The PDK used here is IHP SG13G2 with a modified .lib file: the timing, capacitance and power values were changed, while the .lef, .gds and wire RC files are unchanged. All results below are for the modified .lib, and differ from what the original PDK gives.

--- config.mk ---
export PLATFORM = ihp-sg13g2
export DESIGN_NAME = thread_fetch_sched
export DESIGN_NICKNAME = d
export VERILOG_FILES = /design/src/rtl/thread_fetch_sched.sv
export SDC_FILE = /design/constraint.sdc
export NUM_CORES = 1
export LEC_CHECK = 0
export BUFFER_PORTS_ARGS = -buffer_cell sg13g2_buf_2
export CAP_MARGIN = 20
export CORE_MARGIN = 20
export CORE_UTILIZATION = 40
export CTS_BUF_LIST = sg13g2_buf_16
export CTS_CLUSTER_SIZE = 5
export DETAILED_ROUTE_END_ITERATION = 8
export LIB_FILES = /design/modified/sg13g2_stdcell_typ_1p20V_25C.lib
export PLACE_DENSITY = 0.65
export SYNTH_ARGS = -nofsm -noshare
export SYNTH_HDL_FRONTEND = slang
export SYNTH_SLANG_ARGS = --single-unit
--- constraint.sdc ---
create_clock -name clk -period 2.8 [get_ports clk]
set_input_delay 0.84 -clock clk [delete_from_list [all_inputs] [get_ports clk]]
set_output_delay 0.84 -clock clk [all_outputs]
set_load 0.03 [all_outputs]
--- src/rtl/thread_fetch_sched.sv ---
// Barrel-thread fetch scheduler: strict round-robin over per-thread PC/ready state,
// issuing selected PCs through a fixed-latency fetch register chain.
module thread_fetch_sched #(
  parameter int                    NUM_THREADS  = 32,
  parameter int                    TID_WIDTH    = $clog2(NUM_THREADS),
  parameter int                    ADDR_WIDTH   = 11,
  parameter logic [ADDR_WIDTH-1:0] STARTUP_ADDR = '0,
  parameter int                    FETCH_STAGES = 2
) (
  input  logic                  clk,
  input  logic                  resetn,
  input  logic                  en,
  input  logic                  pc_wr_en,
  input  logic [TID_WIDTH-1:0]  pc_wr_tid,
  input  logic [ADDR_WIDTH-1:0] pc_wr_addr,
  output logic [ADDR_WIDTH-1:0] imem_addr,
  output logic                  fetch_valid,
  output logic [TID_WIDTH-1:0]  fetch_tid,
  output logic [ADDR_WIDTH-1:0] fetch_pc,
  output logic                  wr_err
);

  typedef struct packed {
    logic                  valid;
    logic [TID_WIDTH-1:0]  tid;
    logic [ADDR_WIDTH-1:0] addr;
  } slot_t;

  logic [ADDR_WIDTH-1:0] pc [NUM_THREADS];
  logic [NUM_THREADS-1:0] ready;
  logic [TID_WIDTH-1:0]  sel;
  slot_t                 chain [FETCH_STAGES];
  slot_t                 push;
  logic                  wr_hit_ready;

  // Select decision reads only registered state: a same-cycle write-back is not bypassed.
  always_comb begin
    // NOTE: every always_comb output gets a default first so no path can infer a latch.
    push         = '0;
    wr_hit_ready = 1'b0;
    push.valid   = en & ready[sel];
    push.tid     = sel;
    push.addr    = pc[sel];
    for (int i = 0; i < NUM_THREADS; i++) begin
      if (pc_wr_tid == TID_WIDTH'(i)) wr_hit_ready = ready[i];
    end
  end

  // Per-thread state; a write-back's set of ready takes priority over the issue clear.
  always_ff @(posedge clk or negedge resetn) begin
    if (!resetn) begin
      // NOTE: the PC table lives in flops and must come out of reset at STARTUP_ADDR,
      // so it is reset like any other register rather than left as an unreset RAM.
      for (int i = 0; i < NUM_THREADS; i++) pc[i] <= STARTUP_ADDR;
      ready <= '1;
    end else begin
      for (int i = 0; i < NUM_THREADS; i++) begin
        // NOTE: sequential state uses non-blocking assignments so every read sees the
        // pre-edge value regardless of statement order.
        if (pc_wr_en && pc_wr_tid == TID_WIDTH'(i)) begin
          pc[i]    <= pc_wr_addr;
          ready[i] <= 1'b1;
        end else if (en && sel == TID_WIDTH'(i)) begin
          ready[i] <= 1'b0;
        end
      end
    end
  end

  always_ff @(posedge clk or negedge resetn) begin
    if (!resetn) begin
      sel    <= '0;
      wr_err <= 1'b0;
    end else begin
      if (en) sel <= (sel == TID_WIDTH'(NUM_THREADS - 1)) ? '0 : sel + 1'b1;
      if (pc_wr_en && wr_hit_ready) wr_err <= 1'b1;
    end
  end

  // Fetch chain never stalls; en only turns the entering slot into a bubble.
  always_ff @(posedge clk or negedge resetn) begin
    if (!resetn) begin
      for (int k = 0; k < FETCH_STAGES; k++) chain[k] <= '0;
    end else begin
      chain[0] <= push;
      for (int k = 1; k < FETCH_STAGES; k++) chain[k] <= chain[k-1];
    end
  end

  assign fetch_valid = chain[FETCH_STAGES-1].valid;
  assign fetch_tid   = chain[FETCH_STAGES-1].tid;
  assign fetch_pc    = chain[FETCH_STAGES-1].addr;
  assign imem_addr   = chain[FETCH_STAGES-1].addr;

endmodule

--- ihp-sg13g2_excerpts/config.mk ---
# From ihp-sg13g2/config.mk (excerpt)
# The design's config.mk overrides what is set with ?=.
export DONT_USE_CELLS += \
sg13g2_lgcp_1 \
sg13g2_sighold \
sg13g2_slgcp_1 \
sg13g2_dfrbp_2
export MIN_ROUTING_LAYER    ?= Metal2
export MAX_ROUTING_LAYER    ?= Metal5
--- ihp-sg13g2_excerpts/tech.lef ---
# From ihp-sg13g2/lef/sg13g2_tech.lef (excerpt)
LAYER Metal2
  TYPE ROUTING ;
  DIRECTION VERTICAL ;
  PITCH 0.48 ;
  WIDTH 0.20 ;
END Metal2
LAYER Metal3
  TYPE ROUTING ;
  DIRECTION HORIZONTAL ;
  PITCH 0.42 ;
  WIDTH 0.20 ;
END Metal3
LAYER Metal4
  TYPE ROUTING ;
  DIRECTION VERTICAL ;
  PITCH 0.48 ;
  WIDTH 0.20 ;
END Metal4
LAYER Metal5
  TYPE ROUTING ;
  DIRECTION HORIZONTAL ;
  PITCH 0.42 ;
  WIDTH 0.20 ;
END Metal5
# From ihp-sg13g2/lef/sg13g2_stdcell.lef (excerpt)
SITE CoreSite
  CLASS CORE ;
  SIZE 0.48 BY 3.78 ;
END CoreSite
--- ihp-sg13g2_excerpts/setRC.tcl ---
# From ihp-sg13g2/setRC.tcl (excerpt)
# kohm/um and pF/um, for estimates until the routed wires are extracted.
set_layer_rc -layer Metal2 -resistance 2.53519E-03 -capacitance 1.69121E-04
set_layer_rc -layer Metal3 -resistance 1.54329E-03 -capacitance 1.82832E-04
set_layer_rc -layer Metal4 -resistance 6.31424E-04 -capacitance 1.66454E-04
set_layer_rc -layer Metal5 -resistance 6.84051E-04 -capacitance 8.57431E-05
set_wire_rc -signal -resistance 2.07259E-03 -capacitance 1.73072E-04
set_wire_rc -clock -resistance 2.48603E-03 -capacitance 1.44812E-04
--- ihp-sg13g2_excerpts/modified/cells.lib ---
/* Modified .lib (not the original IHP SG13G2 values) */
/* Excerpt of the modified library that the flow read. It holds, for a selection of cell families,
   the type with the most instances after synthesis of run 1. Some cells of the worst setup path
   after synthesis of run 1 are included. Delay tables are given for some arcs of that path, cut to
   the rows and columns near its slews and loads. Where several tables fit an arc's edges, the
   slowest sets its delay; tables that set no delay on this path are left out. Further tables are
   examples, with their first few index points only. Everything else is left out. */
/* /design/modified/sg13g2_stdcell_typ_1p20V_25C.lib (modified) */
library (sg13g2_stdcell_typ_1p20V_25C) {
  delay_model : table_lookup;
  capacitive_load_unit (1,pf);
  leakage_power_unit : "1pW";
  time_unit : "1ns";
  voltage_unit : "1V";
  nom_voltage : 1.2;
  power_lut_template (POWER_7x7ds1) {
    variable_1 : input_transition_time;
    variable_2 : total_output_net_capacitance;
  }
  lu_table_template (TIMING_DELAY_7x7ds1) {
    variable_1 : input_net_transition;
    variable_2 : total_output_net_capacitance;
  }
  power_lut_template (passive_POWER_7x1ds1) {
    variable_1 : input_transition_time;
  }
  cell (sg13g2_a21oi_1) {
    area : 9.072;
    cell_leakage_power : 128.214;
    pin (Y) {
      direction : "output";
      function : "!((A1*A2)+B1)";
      max_capacitance : 0.3;
      timing () {
        related_pin : "A1";
        timing_sense : negative_unate;
        timing_type : combinational;
        cell_rise (TIMING_DELAY_7x7ds1) {
          index_1 ("0.0186, 0.0966");
          index_2 ("0.001, 0.0234");
          values ( \
            "0.0586378, 0.223379", \
            "0.0908097, 0.263952" \
          );
        }
      }
    }
    pin (A1) {
      direction : "input";
      capacitance : 0.00325503;
    }
    pin (A2) {
      direction : "input";
      capacitance : 0.00329345;
    }
    pin (B1) {
      direction : "input";
      capacitance : 0.00310855;
    }
  }
  cell (sg13g2_and2_1) {
    area : 9.072;
    cell_leakage_power : 206.415;
    pin (X) {
      direction : "output";
      function : "(A*B)";
      max_capacitance : 0.3;
      timing () {
        related_pin : "A";
        timing_sense : positive_unate;
        timing_type : combinational;
        cell_rise (TIMING_DELAY_7x7ds1) {
          index_1 ("0.0186, 0.0966");
          index_2 ("0.001, 0.0234");
          values ( \
            "0.052375, 0.106715", \
            "0.0778049, 0.132914" \
          );
        }
      }
    }
    pin (A) {
      direction : "input";
      capacitance : 0.00300022;
    }
    pin (B) {
      direction : "input";
      capacitance : 0.00299262;
    }
  }
  cell (sg13g2_buf_1) {
    area : 7.2576;
    cell_leakage_power : 105.904;
    pin (X) {
      direction : "output";
      function : "A";
      max_capacitance : 0.3;
      internal_power () {
        related_pin : "A";
        rise_power (POWER_7x7ds1) {
          index_1 ("0.0186, 0.0966, 0.174");
          index_2 ("0.001, 0.0234");
          values ( \
            "0.0054287, 0.0058182", \
            "0.0051709, 0.00549015", \
            "0.00520699, 0.00544119" \
          );
        }
      }
    }
    pin (A) {
      direction : "input";
      capacitance : 0.00190125;
    }
  }
  cell (sg13g2_buf_2) {
    area : 9.072;
    pin (X) {
      direction : "output";
      function : "A";
      max_capacitance : 0.6;
      timing () {
        related_pin : "A";
        timing_sense : positive_unate;
        timing_type : combinational;
        cell_fall (TIMING_DELAY_7x7ds1) {
          index_1 ("0.0186, 0.0966");
          index_2 ("0.001, 0.0468");
          values ( \
            "0.0683734, 0.137276", \
            "0.109008, 0.179367" \
          );
        }
      }
    }
    pin (A) {
      direction : "input";
      capacitance : 0.00220018;
    }
  }
  cell (sg13g2_buf_4) {
    area : 14.5152;
    pin (X) {
      direction : "output";
      function : "A";
      max_capacitance : 1.2;
      timing () {
        related_pin : "A";
        timing_sense : positive_unate;
        timing_type : combinational;
        cell_fall (TIMING_DELAY_7x7ds1) {
          index_1 ("0.0186, 0.0966");
          index_2 ("0.001, 0.0936");
          values ( \
            "0.069938, 0.141844", \
            "0.111827, 0.184862" \
          );
        }
      }
    }
    pin (A) {
      direction : "input";
      capacitance : 0.00310981;
    }
  }
  cell (sg13g2_buf_8) {
    area : 23.5872;
    pin (X) {
      direction : "output";
      function : "A";
      max_capacitance : 2.4;
      timing () {
        related_pin : "A";
        timing_sense : positive_unate;
        timing_type : combinational;
        cell_fall (TIMING_DELAY_7x7ds1) {
          index_1 ("0.0186, 0.0966");
          index_2 ("0.001, 0.1872, 0.312");
          values ( \
            "0.0706057, 0.144014, 0.184018", \
            "0.112222, 0.186985, 0.227056" \
          );
        }
      }
    }
    pin (A) {
      direction : "input";
      capacitance : 0.00719526;
    }
  }
  cell (sg13g2_dfrbpq_1) {
    area : 48.9888;
    cell_leakage_power : 668.776;
    pin (Q) {
      direction : "output";
      function : "IQ";
      max_capacitance : 0.3;
      timing () {
        related_pin : "CLK";
        timing_sense : non_unate;
        timing_type : rising_edge;
        cell_rise (TIMING_DELAY_7x7ds1) {
          index_1 ("0.0186, 0.0966");
          index_2 ("0.001, 0.0234, 0.039");
          values ( \
            "0.187574, 0.265867, 0.317846", \
            "0.23266, 0.311642, 0.363761" \
          );
        }
      }
    }
    pin (CLK) {
      direction : "input";
      capacitance : 0.00307434;
      internal_power () {
        rise_power (passive_POWER_7x1ds1) {
          index_1 ("0.0186, 0.0966, 0.174");
          values ( \
            "0.0104945, 0.0101275, 0.0101526" \
          );
        }
      }
    }
    pin (D) {
      direction : "input";
      capacitance : 0.00157578;
    }
    pin (RESET_B) {
      direction : "input";
      capacitance : 0.00564619;
    }
    ff (IQ,IQN) {
      clear : "RESET_B'";
      clocked_on : "CLK";
      next_state : "D";
    }
  }
  cell (sg13g2_inv_1) {
    area : 5.4432;
    cell_leakage_power : 71.8236;
    pin (Y) {
      direction : "output";
      function : "!(A)";
      max_capacitance : 0.3;
      timing () {
        related_pin : "A";
        timing_sense : negative_unate;
        timing_type : combinational;
        cell_rise (TIMING_DELAY_7x7ds1) {
          index_1 ("0.0186, 0.0966, 0.174");
          index_2 ("0.001, 0.0234, 0.039");
          values ( \
            "0.0183026, 0.0755582, 0.114042", \
            "0.0354517, 0.113367, 0.153384", \
            "0.0440188, 0.143317, 0.188001" \
          );
        }
      }
    }
    pin (A) {
      direction : "input";
      capacitance : 0.00229396;
    }
  }
  cell (sg13g2_mux2_1) {
    area : 18.144;
    cell_leakage_power : 502.532;
    pin (X) {
      direction : "output";
      function : "(!S*A0)+(S*A1)";
      max_capacitance : 0.3;
      timing () {
        related_pin : "S";
        timing_sense : negative_unate;
        timing_type : combinational;
        when : "(A0 * !A1)";
        cell_rise (TIMING_DELAY_7x7ds1) {
          index_1 ("0.0186, 0.0966, 0.174");
          index_2 ("0.001, 0.0234");
          values ( \
            "0.145608, 0.232853", \
            "0.187567, 0.274943", \
            "0.213662, 0.301005" \
          );
        }
      }
      internal_power () {
        related_pin : "S";
        rise_power (POWER_7x7ds1) {
          index_1 ("0.0186, 0.0966, 0.174");
          index_2 ("0.001, 0.0234");
          values ( \
            "0.00626297, 0.00652559", \
            "0.00619995, 0.00644924", \
            "0.00617842, 0.00637886" \
          );
        }
      }
    }
    pin (A0) {
      direction : "input";
      capacitance : 0.00286397;
    }
    pin (A1) {
      direction : "input";
      capacitance : 0.00297115;
    }
    pin (S) {
      direction : "input";
      capacitance : 0.00520182;
    }
  }
  cell (sg13g2_nand2b_1) {
    area : 9.072;
    cell_leakage_power : 127.332;
    pin (Y) {
      direction : "output";
      function : "!(!A_N*B)";
      max_capacitance : 0.3;
      timing () {
        related_pin : "A_N";
        timing_sense : positive_unate;
        timing_type : combinational;
        cell_rise (TIMING_DELAY_7x7ds1) {
          index_1 ("0.0186, 0.0966, 0.174");
          index_2 ("0.001, 0.0234");
          values ( \
            "0.0505272, 0.114036", \
            "0.0828779, 0.14694", \
            "0.103281, 0.167929" \
          );
        }
      }
    }
    pin (A_N) {
      direction : "input";
      capacitance : 0.00221976;
    }
    pin (B) {
      direction : "input";
      capacitance : 0.00299512;
    }
  }
  cell (sg13g2_nor2_1) {
    area : 7.2576;
    cell_leakage_power : 96.1913;
    pin (Y) {
      direction : "output";
      function : "!(A+B)";
      max_capacitance : 0.3;
      timing () {
        related_pin : "A";
        timing_sense : negative_unate;
        timing_type : combinational;
        cell_rise (TIMING_DELAY_7x7ds1) {
          index_1 ("0.0186, 0.0966");
          index_2 ("0.001, 0.0234");
          values ( \
            "0.0331388, 0.136604", \
            "0.0518324, 0.161192" \
          );
        }
      }
    }
    pin (A) {
      direction : "input";
      capacitance : 0.00243254;
    }
    pin (B) {
      direction : "input";
      capacitance : 0.00233525;
    }
  }
  cell (sg13g2_o21ai_1) {
    area : 9.072;
    cell_leakage_power : 132.972;
    pin (Y) {
      direction : "output";
      function : "!((A1+A2)*B1)";
      max_capacitance : 0.3;
      timing () {
        related_pin : "A1";
        timing_sense : negative_unate;
        timing_type : combinational;
        cell_rise (TIMING_DELAY_7x7ds1) {
          index_1 ("0.0186, 0.0966");
          index_2 ("0.001, 0.0234, 0.039");
          values ( \
            "0.0494627, 0.165484, 0.244928", \
            "0.0705577, 0.189464, 0.269117" \
          );
        }
      }
    }
    pin (A1) {
      direction : "input";
      capacitance : 0.00330412;
    }
    pin (A2) {
      direction : "input";
      capacitance : 0.00327379;
    }
    pin (B1) {
      direction : "input";
      capacitance : 0.00314544;
    }
  }
  cell (sg13g2_or2_1) {
    area : 9.072;
    cell_leakage_power : 221.747;
    pin (X) {
      direction : "output";
      function : "(A+B)";
      max_capacitance : 0.3;
      timing () {
        related_pin : "A";
        timing_sense : positive_unate;
        timing_type : combinational;
        cell_fall (TIMING_DELAY_7x7ds1) {
          index_1 ("0.0186, 0.0966");
          index_2 ("0.001, 0.0234, 0.039");
          values ( \
            "0.0964374, 0.163671, 0.20114", \
            "0.126972, 0.19506, 0.232563" \
          );
        }
      }
      timing () {
        related_pin : "B";
        timing_sense : positive_unate;
        timing_type : combinational;
        cell_fall (TIMING_DELAY_7x7ds1) {
          index_1 ("0.0186, 0.0966, 0.174");
          index_2 ("0.001, 0.0234, 0.039");
          values ( \
            "0.089457, 0.156827, 0.194117", \
            "0.122696, 0.190966, 0.228594", \
            "0.146271, 0.216116, 0.253987" \
          );
        }
      }
    }
    pin (A) {
      direction : "input";
      capacitance : 0.00232062;
    }
    pin (B) {
      direction : "input";
      capacitance : 0.00215929;
    }
  }
  cell (sg13g2_xnor2_1) {
    area : 14.5152;
    cell_leakage_power : 237.616;
    pin (Y) {
      direction : "output";
      function : "!(A^B)";
      max_capacitance : 0.3;
      timing () {
        related_pin : "A";
        timing_sense : non_unate;
        timing_type : combinational;
        cell_rise (TIMING_DELAY_7x7ds1) {
          index_1 ("0.0186, 0.0966, 0.174");
          index_2 ("0.001, 0.0234, 0.039");
          values ( \
            "0.0739787, 0.253524, 0.375832", \
            "0.111435, 0.297273, 0.420075", \
            "0.134704, 0.335059, 0.458922" \
          );
        }
      }
    }
    pin (A) {
      direction : "input";
      capacitance : 0.00624019;
    }
    pin (B) {
      direction : "input";
      capacitance : 0.00564802;
    }
  }
}
(results with the modified .lib)
# Use of the excerpt's cells after synthesis of run 1
[synth_cell_usage] cell_type="dfrbpq_1" n=424 area_um2=20771.3
[synth_cell_usage] cell_type="mux2_1" n=369 area_um2=6695.1
[synth_cell_usage] cell_type="buf_1" n=76 area_um2=551.6
[synth_cell_usage] cell_type="buf_8" n=54 area_um2=1273.7
[synth_cell_usage] cell_type="nor2_1" n=36 area_um2=261.3
[synth_cell_usage] cell_type="a21oi_1" n=27 area_um2=244.9
[synth_cell_usage] cell_type="buf_4" n=19 area_um2=275.8
[synth_cell_usage] cell_type="buf_2" n=16 area_um2=145.2
[synth_cell_usage] cell_type="nand2b_1" n=13 area_um2=117.9
[synth_cell_usage] cell_type="and2_1" n=12 area_um2=108.9
[synth_cell_usage] cell_type="o21ai_1" n=9 area_um2=81.6
[synth_cell_usage] cell_type="or2_1" n=8 area_um2=72.6
[synth_cell_usage] cell_type="xnor2_1" n=4 area_um2=58.1
[synth_cell_usage] cell_type="inv_1" n=4 area_um2=21.8
[synth_cell_usage] cell_type="other types (17)" n=220 area_um2=5907.6
[synth_cell_usage] cell_type="total" n=1291 area_um2=36587.3

# Slew, load and delay along the worst setup path after synthesis of run 1
# Ideal clock, no wire load.
[synth_path_start] kind="input-to-reg" input_arrival_ns=0.8400
[synth_path_arcs] cell_type="buf_8" pins="A->X" edge_in_out="fall->fall" input_transition_ns=0.0000 load_cap_pF=0.0211 arc_delay_ns=0.0686
[synth_path_arcs] cell_type="or2_1" pins="B->X" edge_in_out="fall->fall" input_transition_ns=0.0256 load_cap_pF=0.0022 arc_delay_ns=0.0960
[synth_path_arcs] cell_type="buf_2" pins="A->X" edge_in_out="fall->fall" input_transition_ns=0.0267 load_cap_pF=0.0092 arc_delay_ns=0.0849
[synth_path_arcs] cell_type="buf_8" pins="A->X" edge_in_out="fall->fall" input_transition_ns=0.0312 load_cap_pF=0.0332 arc_delay_ns=0.0900
[synth_path_arcs] cell_type="or2_1" pins="A->X" edge_in_out="fall->fall" input_transition_ns=0.0317 load_cap_pF=0.0030 arc_delay_ns=0.1075
[synth_path_arcs] cell_type="buf_4" pins="A->X" edge_in_out="fall->fall" input_transition_ns=0.0291 load_cap_pF=0.0174 arc_delay_ns=0.0884
[synth_path_arcs] cell_type="buf_8" pins="A->X" edge_in_out="fall->fall" input_transition_ns=0.0321 load_cap_pF=0.0494 arc_delay_ns=0.0969
[synth_path_arcs] cell_type="mux2_1" pins="S->X" edge_in_out="fall->rise" input_transition_ns=0.0384 load_cap_pF=0.0016 arc_delay_ns=0.1584
[synth_path_end] arrival_ns=1.6308 t_required_ns=2.6555 slack_ns=1.0247

(results with the modified .lib)
==> metrics.csv, run 1 <==
stage;metric;value;unit
cts;CTS H-tree lvls;4;
cts;Clk pin slew, worst setup/hold paths;0.03;ns
run;Max Cap Viol;0;
layout;Area growth syn-to-layout;12.69;%
cts;Post-CTS Resized;0;
floorplanning;Starting Density;40.58;%
setup_path;Worst EP arrival;2.31;ns
setup_path;CP startpoint kind;register;
setup_path;FF-to-FF End;chain[27];
floorplanning;width of the chip;342.4;µm
setup_path;slowest CP cell;mux4_1;
synth;Syn Inst Count;1291;
floorplanning;die footprint;117300;µm²
run_status;outcome;finished with violations;
routing;DRC Markers;0;
synth;post-synthesis sequential area ratio;56.77;%
min_path;hold crit path type;register to register;
synth;ranking of synthesized cells by area;dfrbpq_1, mux2_1, mux4_1;
cts;Num Clock Sinks;424;
timing;Fin. Hold Viols;0;
setup_path;worst r2r path cells;5;
floorplanning;I/O Pins;49;
global_routing;Tot GR Track Use;7.462;%
layout;nets;1519;
layout;footprint of the multi-input gates;13130;µm²
routing;1st-pass router iterations;4;
power;Static Leak;4645;nW
synth;Cell variety after synth;31;
power;Clk pwr share;35.3;%
routing;WL final;67070;µm
min_path;HP Start;chain[21];
layout;fin cells;1509;
cts;CTS tree;done;
power;sequential fraction of design power;46.7;%
setup_path;Reg-to-Reg Start;sel[0];
synth;Synth Cell Area;36590;µm²
routing;vias per inst;7.333;
global_routing;number of global-route vias before repair;12450;
placed_design;placed cell count;1395;
floorplanning;Core Footprint;90160;µm²
power;PwrDens;529.6;nW/µm²
power;switching part of the total;21.47;%
global_routing;grt ovf;0;
synth;ys flop type;dfrbpq_1;
min_path;Hold Crit Depth;0;
setup_path;CP required;2.99;ns
power;combinational share of power;18.0;%
layout;Reg area;20770;µm²
routing;Detail Route Metal3 WL;31590;µm
timing;RSZ-0062 raised after global routing;no;
global_routing;largest net degree at the start of global routing;17;
power;Internal Pwr Total;0.01714;W
floorplanning;die height;342.4;µm
timing;Max Clock Skew;0.006777;ns
cts;CTS Buffer Depth;3;
cts;root buf cell;buf_16;
global_routing;first-pass GRT wire length;99600;µm
cts;cts-stage hold buffer count;0;
synth;syn_nets;1311;
run_status;failing checks;max-fanout violations;
floorplanning;num rows;79;
floorplanning;# Taps;0;
cts;CTS buffer count;102;
layout;Finished Core Util;45.73;%
timing;Pins Over Slew Limit;0;
min_path;Worst Hold End;fetch_pc[4];
synth;area share of the leading cell type in the synthesized netlist;56.77;%
routing;Metal2 WL;34650;µm
setup_path;Crit path top cell by count;mux4_1;
timing;Worst Max-Slew Pin Slew;0.5225;ns
placed_design;GPL Wtd Cong;0.4870;
placed_design;input/output buffers;48;
timing;Slew headroom;79.16;%
timing;Period minus WS final;2.120;ns
placed_design;post-DP HPWL;48170;µm
setup_path;Crit Path Max Fanout;7;
cts;later-pin clock latency in the skew report;0.35;ns
routing;DR WL/cell;44.45;µm
routing;post-route ant nets;0;
setup_path;flop-to-flop setup slack;0.68;ns
timing;Final Setup Violations;0;
routing;DR vias;11070;
routing;Metal4 routed WL;824;µm
synth;area leader, netlist;dfrbpq_1;
power;worst vdd ir;4.900;mV
synth;Yosys reg bits;424;
synth;top-count cell post-synth;dfrbpq_1;
layout;Antenna Cells;0;
setup_path;critical path cell sequence;buf_2 > buf_1 > mux4_1 > mux4_1 > mux2_1;
setup_path;max incr delay on CP;0.43;ns
timing;fin crit share;75.72;%
setup_path;kind of end point of the critical path;register;
cts;setup bufs post-CTS;0;
setup_path;WS Path Type;register to register;
synth;most frequent cells after synthesis;dfrbpq_1, mux2_1, mux4_1;
setup_path;Top Family by Delay on Critical Path;multiplexers;
global_routing;antenna violations before repair;0;
synth;yosys warns;1;
routing;Iteration-0 DRC Markers;532;
layout;layout cell share with drive strength beyond 1;15.18;%
timing;Max Fclk;471.6;MHz
timing;max-fanout violation count;1;
timing;Setup TNS Final;0;ns
synth;synthesized area per cell;28.34;µm²
setup_path;WP buf/inv;2;
power;switching pwr;0.004688;W
layout;# fillers;4768;
## cell usage in the layout, fill, tap and decap left out, types with 13 or more instances in the layout
master,synthesis,final
nand2b_1,13,13
nor2_1,36,36
buf_1,76,197
dfrbpq_1,424,424
mux2_1,369,369
mux4_1,119,119
nor2_2,28,28
buf_2,16,81
buf_16,9,113
a21oi_1,27,27
## kinds of logic (layout without fill, tap and decap cells)
| kind of cell | Yosys count | in the layout | synth area share, % |
|---|---|---|---|
| AOI/OAI and AO/OA | 51 | 51 | 1.408 |
| xor gates and xnor gates | 5 | 5 | 0.1984 |
| buffers and inverters | 180 | 398 | 7.354 |
| DFF | 424 | 424 | 56.77 |
| muxes | 488 | 488 | 30.69 |
| and+or+nand+nor | 143 | 143 | 3.576 |
## worst max path at each step
stage,end,depth (start not counted),startpoint
2_1_floorplan,pc[167],8,pc_wr_tid[3]
6_report,chain[27],5,sel[0]
3_3_place_gp,pc[345],6,pc_wr_en
4_1_cts,chain[22],5,sel[0]
5_1_grt,chain[22],6,sel[1]
3_5_place_dp,pc[341],6,pc_wr_en
## flip-flops by register name, indices dropped and copies added, names as in the netlist
| register | cells |
|---|---|
| fetch_valid | 1 |
| fetch_pc | 11 |
| pc | 352 |
| sel | 5 |
| wr_err | 1 |
| fetch_tid | 5 |
| chain | 17 |
| ready | 32 |
## power by group through the flow
stage          Sequential (W)  Combinational (W)  Clock [W]
4_1_cts                0.0102            0.00395    0.00773
6_report               0.0102            0.00393    0.00770
5_1_grt                0.0103            0.00419    0.00799
2_1_floorplan         0.00998            0.00324          0
3_3_place_gp           0.0102            0.00391          0
3_5_place_dp           0.0103            0.00393          0
## cell type report
cell class	instances	share of cell area, %
clock buffers	113	12.43
clock inverters	1	0.01320
inverters	6	0.08802
multi-input cells	687	31.84
flip-flops and latches	424	50.38
repair buffers	278	5.250
## layer usage
layer	global-route usage, %	part of all wire (%)	up-vias
Metal1	-	-	5562
Metal2	17.56	52	5387
Metal3	12.74	47	115
Metal4	0	1.2	2
Metal5	0	0.018	-
## per-stage QoR
stage               cell area (µm²)  worst slack [ns]  total power, W  hold slack [ns]
finish                        41230            0.6797         0.02183           0.2280
global route                  41230            0.5626         0.02249           0.2307
CTS                           41230            0.6479         0.02189           0.2231
detailed placement            36100            0.3964         0.01419           0.2229
global placement              36100            0.4108         0.01415           0.2239
floorplan                     36590             1.025         0.01322           0.2222
No activity file was read; power rests on OpenSTA's default activity.
==> inputs of run 2 (changes only) <==
Clock period 2.8 ns to 2.1 ns, I/O delays scaled along.
(results with the modified .lib)
==> run 2 against run 1 <==
Against the previous run:
- the run still ends with max-fanout violations unresolved
- non-clock buffer count increased by 44
- clock skew grew 0.0021 ns
- count of clock-buffer cells in the layout is the same
- die area did not move
- final cell count up 2.9%
- register-to-register slack lost 0.54 ns
- sequential share of layout area is 0.47 points lower
- combinational power is 35% higher
- global-route usage rose by 0.058 points
- fmax grew 8.0%
==> metrics.csv, run 2 (same netlist as run 1, synthesis figures left out) <==
stage;metric;value;unit;change
run_status;outcome;finished with violations;;
run_status;failing checks;max-fanout violations;;
layout;# fillers;4801;;+0.69%
layout;Antenna Cells;0;;unchanged
run;Max Cap Viol;0;;unchanged
layout;max reg flops;352;;unchanged
cts;Clk pin slew, worst setup/hold paths;0.02;ns;about the same
power;PwrDens;699.9;nW/µm²;+32%
global_routing;grt ovf;0;;unchanged
global_routing;Metal4 Usage GRT;0;%;unchanged
power;switching pwr;0.006239;W;+33%
global_routing;Metal2 GRT Util;17.48;%;-0.080 points
timing;Final Setup Violations;0;;unchanged
layout;most flop-heavy register;pc;;
timing;RSZ-0062 raised after global routing;no;;
routing;1st-pass router iterations;4;;unchanged
routing;vias per inst;7.301;;-0.44%
placed_design;input/output buffers;48;;unchanged
layout;footprint of the multi-input gates;13130;µm²;unchanged
placed_design;post-DP HPWL;49410;µm;+2.6%
global_routing;largest net degree at the start of global routing;17;;unchanged
cts;CTS tree;done;;
floorplanning;Core Footprint;90160;µm²;unchanged
timing;Slew headroom;84.09;%;+4.9 points
layout;Area growth syn-to-layout;13.75;%;
cts;Num Clock Sinks;424;;unchanged
timing;Setup TNS Final;0;ns;unchanged
cts;setup bufs post-CTS;0;;unchanged
timing;Pins Over Slew Limit;0;;unchanged
setup_path;Crit Path Max Fanout;8;;+1
setup_path;kind of end point of the critical path;register;;
timing;Max Clock Skew;0.008858;ns;+0.002080 ns
routing;WL final;67370;µm;+0.44%
power;worst vdd ir;9.866;mV;+100%
cts;later-pin clock latency in the skew report;0.35;ns;about the same
cts;root buf cell;buf_16;;
power;Internal Pwr Total;0.02289;W;+34%
power;combinational share of power;18.1;%;about the same
routing;DR WL/cell;43.38;µm;-2.4%
setup_path;CP required;2.27;ns;-0.72 ns
global_routing;antenna violations before repair;0;;unchanged
timing;Period minus WS final;1.962;ns;-0.1579 ns
timing;Max Fclk;509.6;MHz;+8.0%
cts;CTS buffer count;102;;unchanged
setup_path;Crit path top cell by count;mux4_1;;
setup_path;flop-to-flop setup slack;0.14;ns;-0.54 ns
floorplanning;Starting Density;40.58;%;unchanged
setup_path;critical path cell sequence;buf_2 > buf_1 > mux4_1 > mux4_1 > mux2_1;;
power;Clk pwr share;35.3;%;about the same
floorplanning;die footprint;117300;µm²;unchanged
timing;Fin. Hold Viols;0;;unchanged
setup_path;WS Path Type;register to register;;
cts;CTS Buffer Depth;3;;unchanged
routing;DRC Markers;0;;unchanged
floorplanning;# Taps;0;;unchanged
cts;CTS H-tree lvls;4;;unchanged
floorplanning;die height;342.4;µm;unchanged
power;switching part of the total;21.42;%;-0.057 points
floorplanning;I/O Pins;49;;unchanged
cts;cts-stage hold buffer count;0;;unchanged
global_routing;Tot GR Track Use;7.520;%;+0.058 points
timing;fin crit share;93.45;%;+18 points
layout;Finished Core Util;46.16;%;+0.43 points
layout;leading cell type in the layout, fill and taps excluded;dfrbpq_1;;
routing;post-route ant nets;0;;unchanged
floorplanning;num rows;79;;unchanged
global_routing;first-pass GRT wire length;101100;µm;+1.5%
power;Static Leak;4603;nW;-0.90%
power;sequential fraction of design power;46.6;%;about the same
layout;nets;1563;;+2.9%
cts;Post-CTS Resized;0;;unchanged
timing;max-fanout violation count;1;;unchanged
setup_path;Worst EP arrival;2.14;ns;-0.17 ns
routing;Iteration-0 DRC Markers;481;;-9.6%
layout;most frequent cells in the layout;dfrbpq_1, mux2_1, buf_1, buf_2, mux4_1;;
layout;Reg area;20770;µm²;unchanged
layout;Top Registers;pc: 352 flops, ready: 32 flops, chain: 17 flops;;
setup_path;max incr delay on CP;0.42;ns;about the same
layout;layout cell share with drive strength beyond 1;17.26;%;+2.1 points
global_routing;most used routing layer;Metal2;;
timing;Worst Max-Slew Pin Slew;0.3988;ns;-0.1237 ns
placed_design;GPL Wtd Cong;0.4929;;+1.2%
floorplanning;width of the chip;342.4;µm;unchanged
setup_path;CP startpoint kind;register;;
global_routing;GR Layer Usage Metal3;13.01;%;+0.27 points
global_routing;number of global-route vias before repair;12900;;+3.6%
min_path;hold crit path type;register to register;;
routing;DR vias;11340;;+2.5%
setup_path;slowest CP cell;dfrbpq_1;;
[run 2: critical path: cells and delay by family, from the launching register on]
family	cells	cell delay, ns
multiplexers	3	0.87
buffers and inverters	2	0.49
flip-flops	1	0.42
[run 2: final timing paths]
| check | cells after the start | from | endpoint |
|---|---|---|---|
| setup / recovery | 5 | sel[1] | chain[21] |
| hold / removal | 0 | chain[33] | fetch_valid |
| setup reg to reg | 5 | sel[1] | chain[21] |
| hold reg to reg | 0 | chain[33] | fetch_valid |
| max in group asynchronous | 4 | resetn | pc[277] |
| min in group asynchronous | 2 | resetn | pc[339] |
[run 2: metal layers]
layer / wire length, µm / up-vias
Metal1: - / 5657
Metal2: 34050 / 5562
Metal3: 32230 / 120
Metal4: 1078 / 0
Metal5: 0 / -
[run 2: layout make-up]
type / count / share of cell area, %
clock buffers: 113 / 12.32
clock inverters: 1 / 0.01308
inverters: 6 / 0.08719
multi-input cells: 687 / 31.54
flip-flops and latches: 424 / 49.91
repair buffers: 322 / 6.138
[run 2: power by group through the flow]
| stage | Clock, W | Combinational [W] | Sequential [W] |
|---|---|---|---|
| finish | 0.0103 | 0.00529 | 0.0136 |
| global placement | 0 | 0.00526 | 0.0136 |
| floorplan | 0 | 0.00432 | 0.0133 |
| CTS | 0.0103 | 0.00532 | 0.0136 |
| global route | 0.0107 | 0.00566 | 0.0137 |
| detailed placement | 0 | 0.00529 | 0.0136 |
[run 2: stage by stage]
stage	instances	cell area, µm²	total power [W]	setup WS, ns	hold slack [ns]
CTS	1553	41620	0.02921	0.1484	0.2264
global placement	1439	36490	0.01888	0.1228	0.2232
global route	1553	41620	0.03004	0.04373	0.2352
floorplan	1291	36590	0.01763	0.5347	0.2222
finish	1553	41620	0.02913	0.1376	0.2293
detailed placement	1439	36490	0.01893	0.1329	0.2229
==> inputs of run 3 (changes only) <==
Settings changed: CORE_UTILIZATION 40 to 35, CTS_CLUSTER_SIZE 5 to 6, PLACE_DENSITY 0.65 to 0.61.
Clock period 2.1 ns to 1.8 ns, I/O delays scaled along.
(results with the modified .lib)
==> run 3 against run 2 <==
Against the previous run:
- wire length is 0.94% lower
- the run still ends with max-fanout violations unresolved
- sequential share of layout area up 0.30 points
- count of clock-buffer cells in the layout down 16
- total power rose by 12%
- clock skew is 0.0030 ns lower
- critical path depth unchanged
- highest routed layer unchanged
- clock power is essentially flat
- worst setup slack worse by 0.049 ns
- final cell count is 2.0% higher
- non-clock buffer count up 47
==> metrics.csv, run 3 (same netlist as run 1, synthesis figures left out) <==
stage;metric;value;unit;change
routing;DR WL/cell;42.13;µm;-2.9%
timing;Final Setup Violations;0;;unchanged
timing;Max Clock Skew;0.005810;ns;-0.003048 ns
timing;fin crit share;95.09;%;+1.6 points
cts;CTS tree;done;;
setup_path;CP required;1.99;ns;-0.28 ns
layout;Area growth syn-to-layout;13.06;%;
setup_path;flop-to-flop setup slack;0.09;ns;-0.05 ns
global_routing;first-pass GRT wire length;100600;µm;-0.43%
global_routing;number of global-route vias before repair;12850;;-0.35%
floorplanning;I/O Pins;49;;unchanged
timing;Worst Max-Slew Pin Slew;0.4010;ns;+0.002155 ns
placed_design;input/output buffers;48;;unchanged
timing;Max Fclk;584.2;MHz;+15%
routing;DRC Markers;0;;unchanged
cts;CTS Buffer Depth;3;;unchanged
power;worst vdd ir;13.36;mV;+35%
run_status;failing checks;max-fanout violations;;
power;Static Leak;5657;nW;+23%
layout;most frequent cells in the layout;dfrbpq_1, mux2_1, buf_1, buf_2, mux4_1;;
timing;Final Hold Slack;0.2308;ns;+0.001545 ns
layout;max reg flops;352;;unchanged
routing;Iteration-0 DRC Markers;398;;-17%
placed_design;post-DP HPWL;50850;µm;+2.9%
cts;Clk pin slew, worst setup/hold paths;0.03;ns;about the same
setup_path;kind of end point of the critical path;register;;
layout;Top Registers;pc: 352 flops, ready: 32 flops, chain: 17 flops;;
global_routing;grt ovf;0;;unchanged
layout;layout cell share with drive strength beyond 1;17.93;%;+0.67 points
routing;vias per inst;7.074;;-3.1%
floorplanning;# Taps;0;;unchanged
timing;Fin. Hold Viols;0;;unchanged
cts;CTS buffer count;88;;-14%
routing;DR vias;11210;;-1.2%
cts;CTS H-tree lvls;4;;unchanged
routing;WL final;66740;µm;-0.94%
power;PwrDens;789.3;nW/µm²;+13%
cts;Num Clock Sinks;424;;unchanged
run;Max Cap Viol;0;;unchanged
setup_path;Crit Path Max Fanout;5;;-3
floorplanning;num rows;84;;+6.3%
cts;Post-CTS Resized;3;;+3
cts;later-pin clock latency in the skew report;0.35;ns;about the same
cts;cts-stage hold buffer count;0;;unchanged
layout;leading cell type in the layout, fill and taps excluded;dfrbpq_1;;
layout;most flop-heavy register;pc;;
timing;Period minus WS final;1.712;ns;-0.2507 ns
floorplanning;die height;363.3;µm;+6.1%
timing;Pins Over Slew Limit;0;;unchanged
setup_path;WS Path Type;register to register;;
global_routing;antenna violations before repair;0;;unchanged
global_routing;Tot GR Track Use;6.600;%;-0.92 points
routing;post-route ant nets;0;;unchanged
cts;root buf cell;buf_16;;
min_path;hold crit path type;register to register;;
timing;max-fanout violation count;1;;unchanged
floorplanning;Core Footprint;102600;µm²;+14%
placed_design;placed cell count;1486;;+3.3%
setup_path;Worst EP arrival;1.90;ns;-0.24 ns
placed_design;GPL Wtd Cong;0.4918;;-0.22%
layout;nets;1596;;+2.1%
global_routing;largest net degree at the start of global routing;17;;unchanged
cts;setup bufs post-CTS;0;;unchanged
layout;Antenna Cells;0;;unchanged
layout;fin cells;1584;;+2.0%
run_status;outcome;finished with violations;;
setup_path;CP startpoint kind;register;;
floorplanning;die footprint;132000;µm²;+13%
routing;1st-pass router iterations;4;;unchanged
timing;Slew headroom;84.01;%;-0.086 points
timing;RSZ-0062 raised after global routing;yes;;
floorplanning;width of the chip;363.3;µm;+6.1%
floorplanning;Starting Density;35.67;%;-4.9 points
==> run 3: stage by stage <==
| step | worst slack, ns | total power [W] | util, % | setup TNS, ns | cell area (µm²) |
|---|---|---|---|---|---|
| final | 0.08835 | 0.03265 | 40.33 | 0 | 41370 |
| after global routing | -0.01418 | 0.03374 | 40.33 | -0.02376 | 41370 |
| after CTS | 0.009555 | 0.03270 | 40.25 | 0 | 41290 |
| after detailed placement | -0.05057 | 0.02211 | 35.95 | -0.4755 | 36870 |
| after global placement | -0.01997 | 0.02204 | 35.95 | -0.04581 | 36870 |
| after floorplan | 0.3247 | 0.02056 | - | 0 | 36590 |
==> run 3: per-layer routing <==
layer / vias to the layer above / wire length [µm] / GRT usage, %
Metal1: 5708 / - / -
Metal3: 81 / 34100 / 12.26
Metal4: 0 / 688 / 0
Metal2: 5416 / 31950 / 14.28
Metal5: - / 0 / 0
==> run 3: critical path: stages, from the launching register on <==
cell      delay [ns]
dfrbpq_1        0.30
buf_2           0.20
buf_4           0.19
mux4_1          0.33
mux4_1          0.33
mux2_1          0.19
==> run 3: report_power, final <==
group / switching [W] / internal, W / total [W]
registers: 0.000871 / 0.0150 / 0.0158
logic: 0.00300 / 0.00324 / 0.00624
clock network: 0.00317 / 0.00741 / 0.0106
==> run 3: area by class of cell <==
class	count	area, µm²
clock buffer	97	4400
multi-input combinational	687	13130
fill	5803	61210
clock inverter	1	7.258
inverter	6	36.29
timing repair buffer	369	3026
sequential	424	20770
==> run 3: path summary, 6_finish.rpt <==
path / from / to / depth (start not counted)
setup reg to reg: sel[0] / chain[26] / 5
setup / recovery: sel[0] / chain[26] / 5
max in group asynchronous: resetn / pc[88] / 4
hold / removal: chain[31] / fetch_tid[3] / 0
hold reg to reg: chain[31] / fetch_tid[3] / 0
min in group asynchronous: resetn / pc[273] / 2
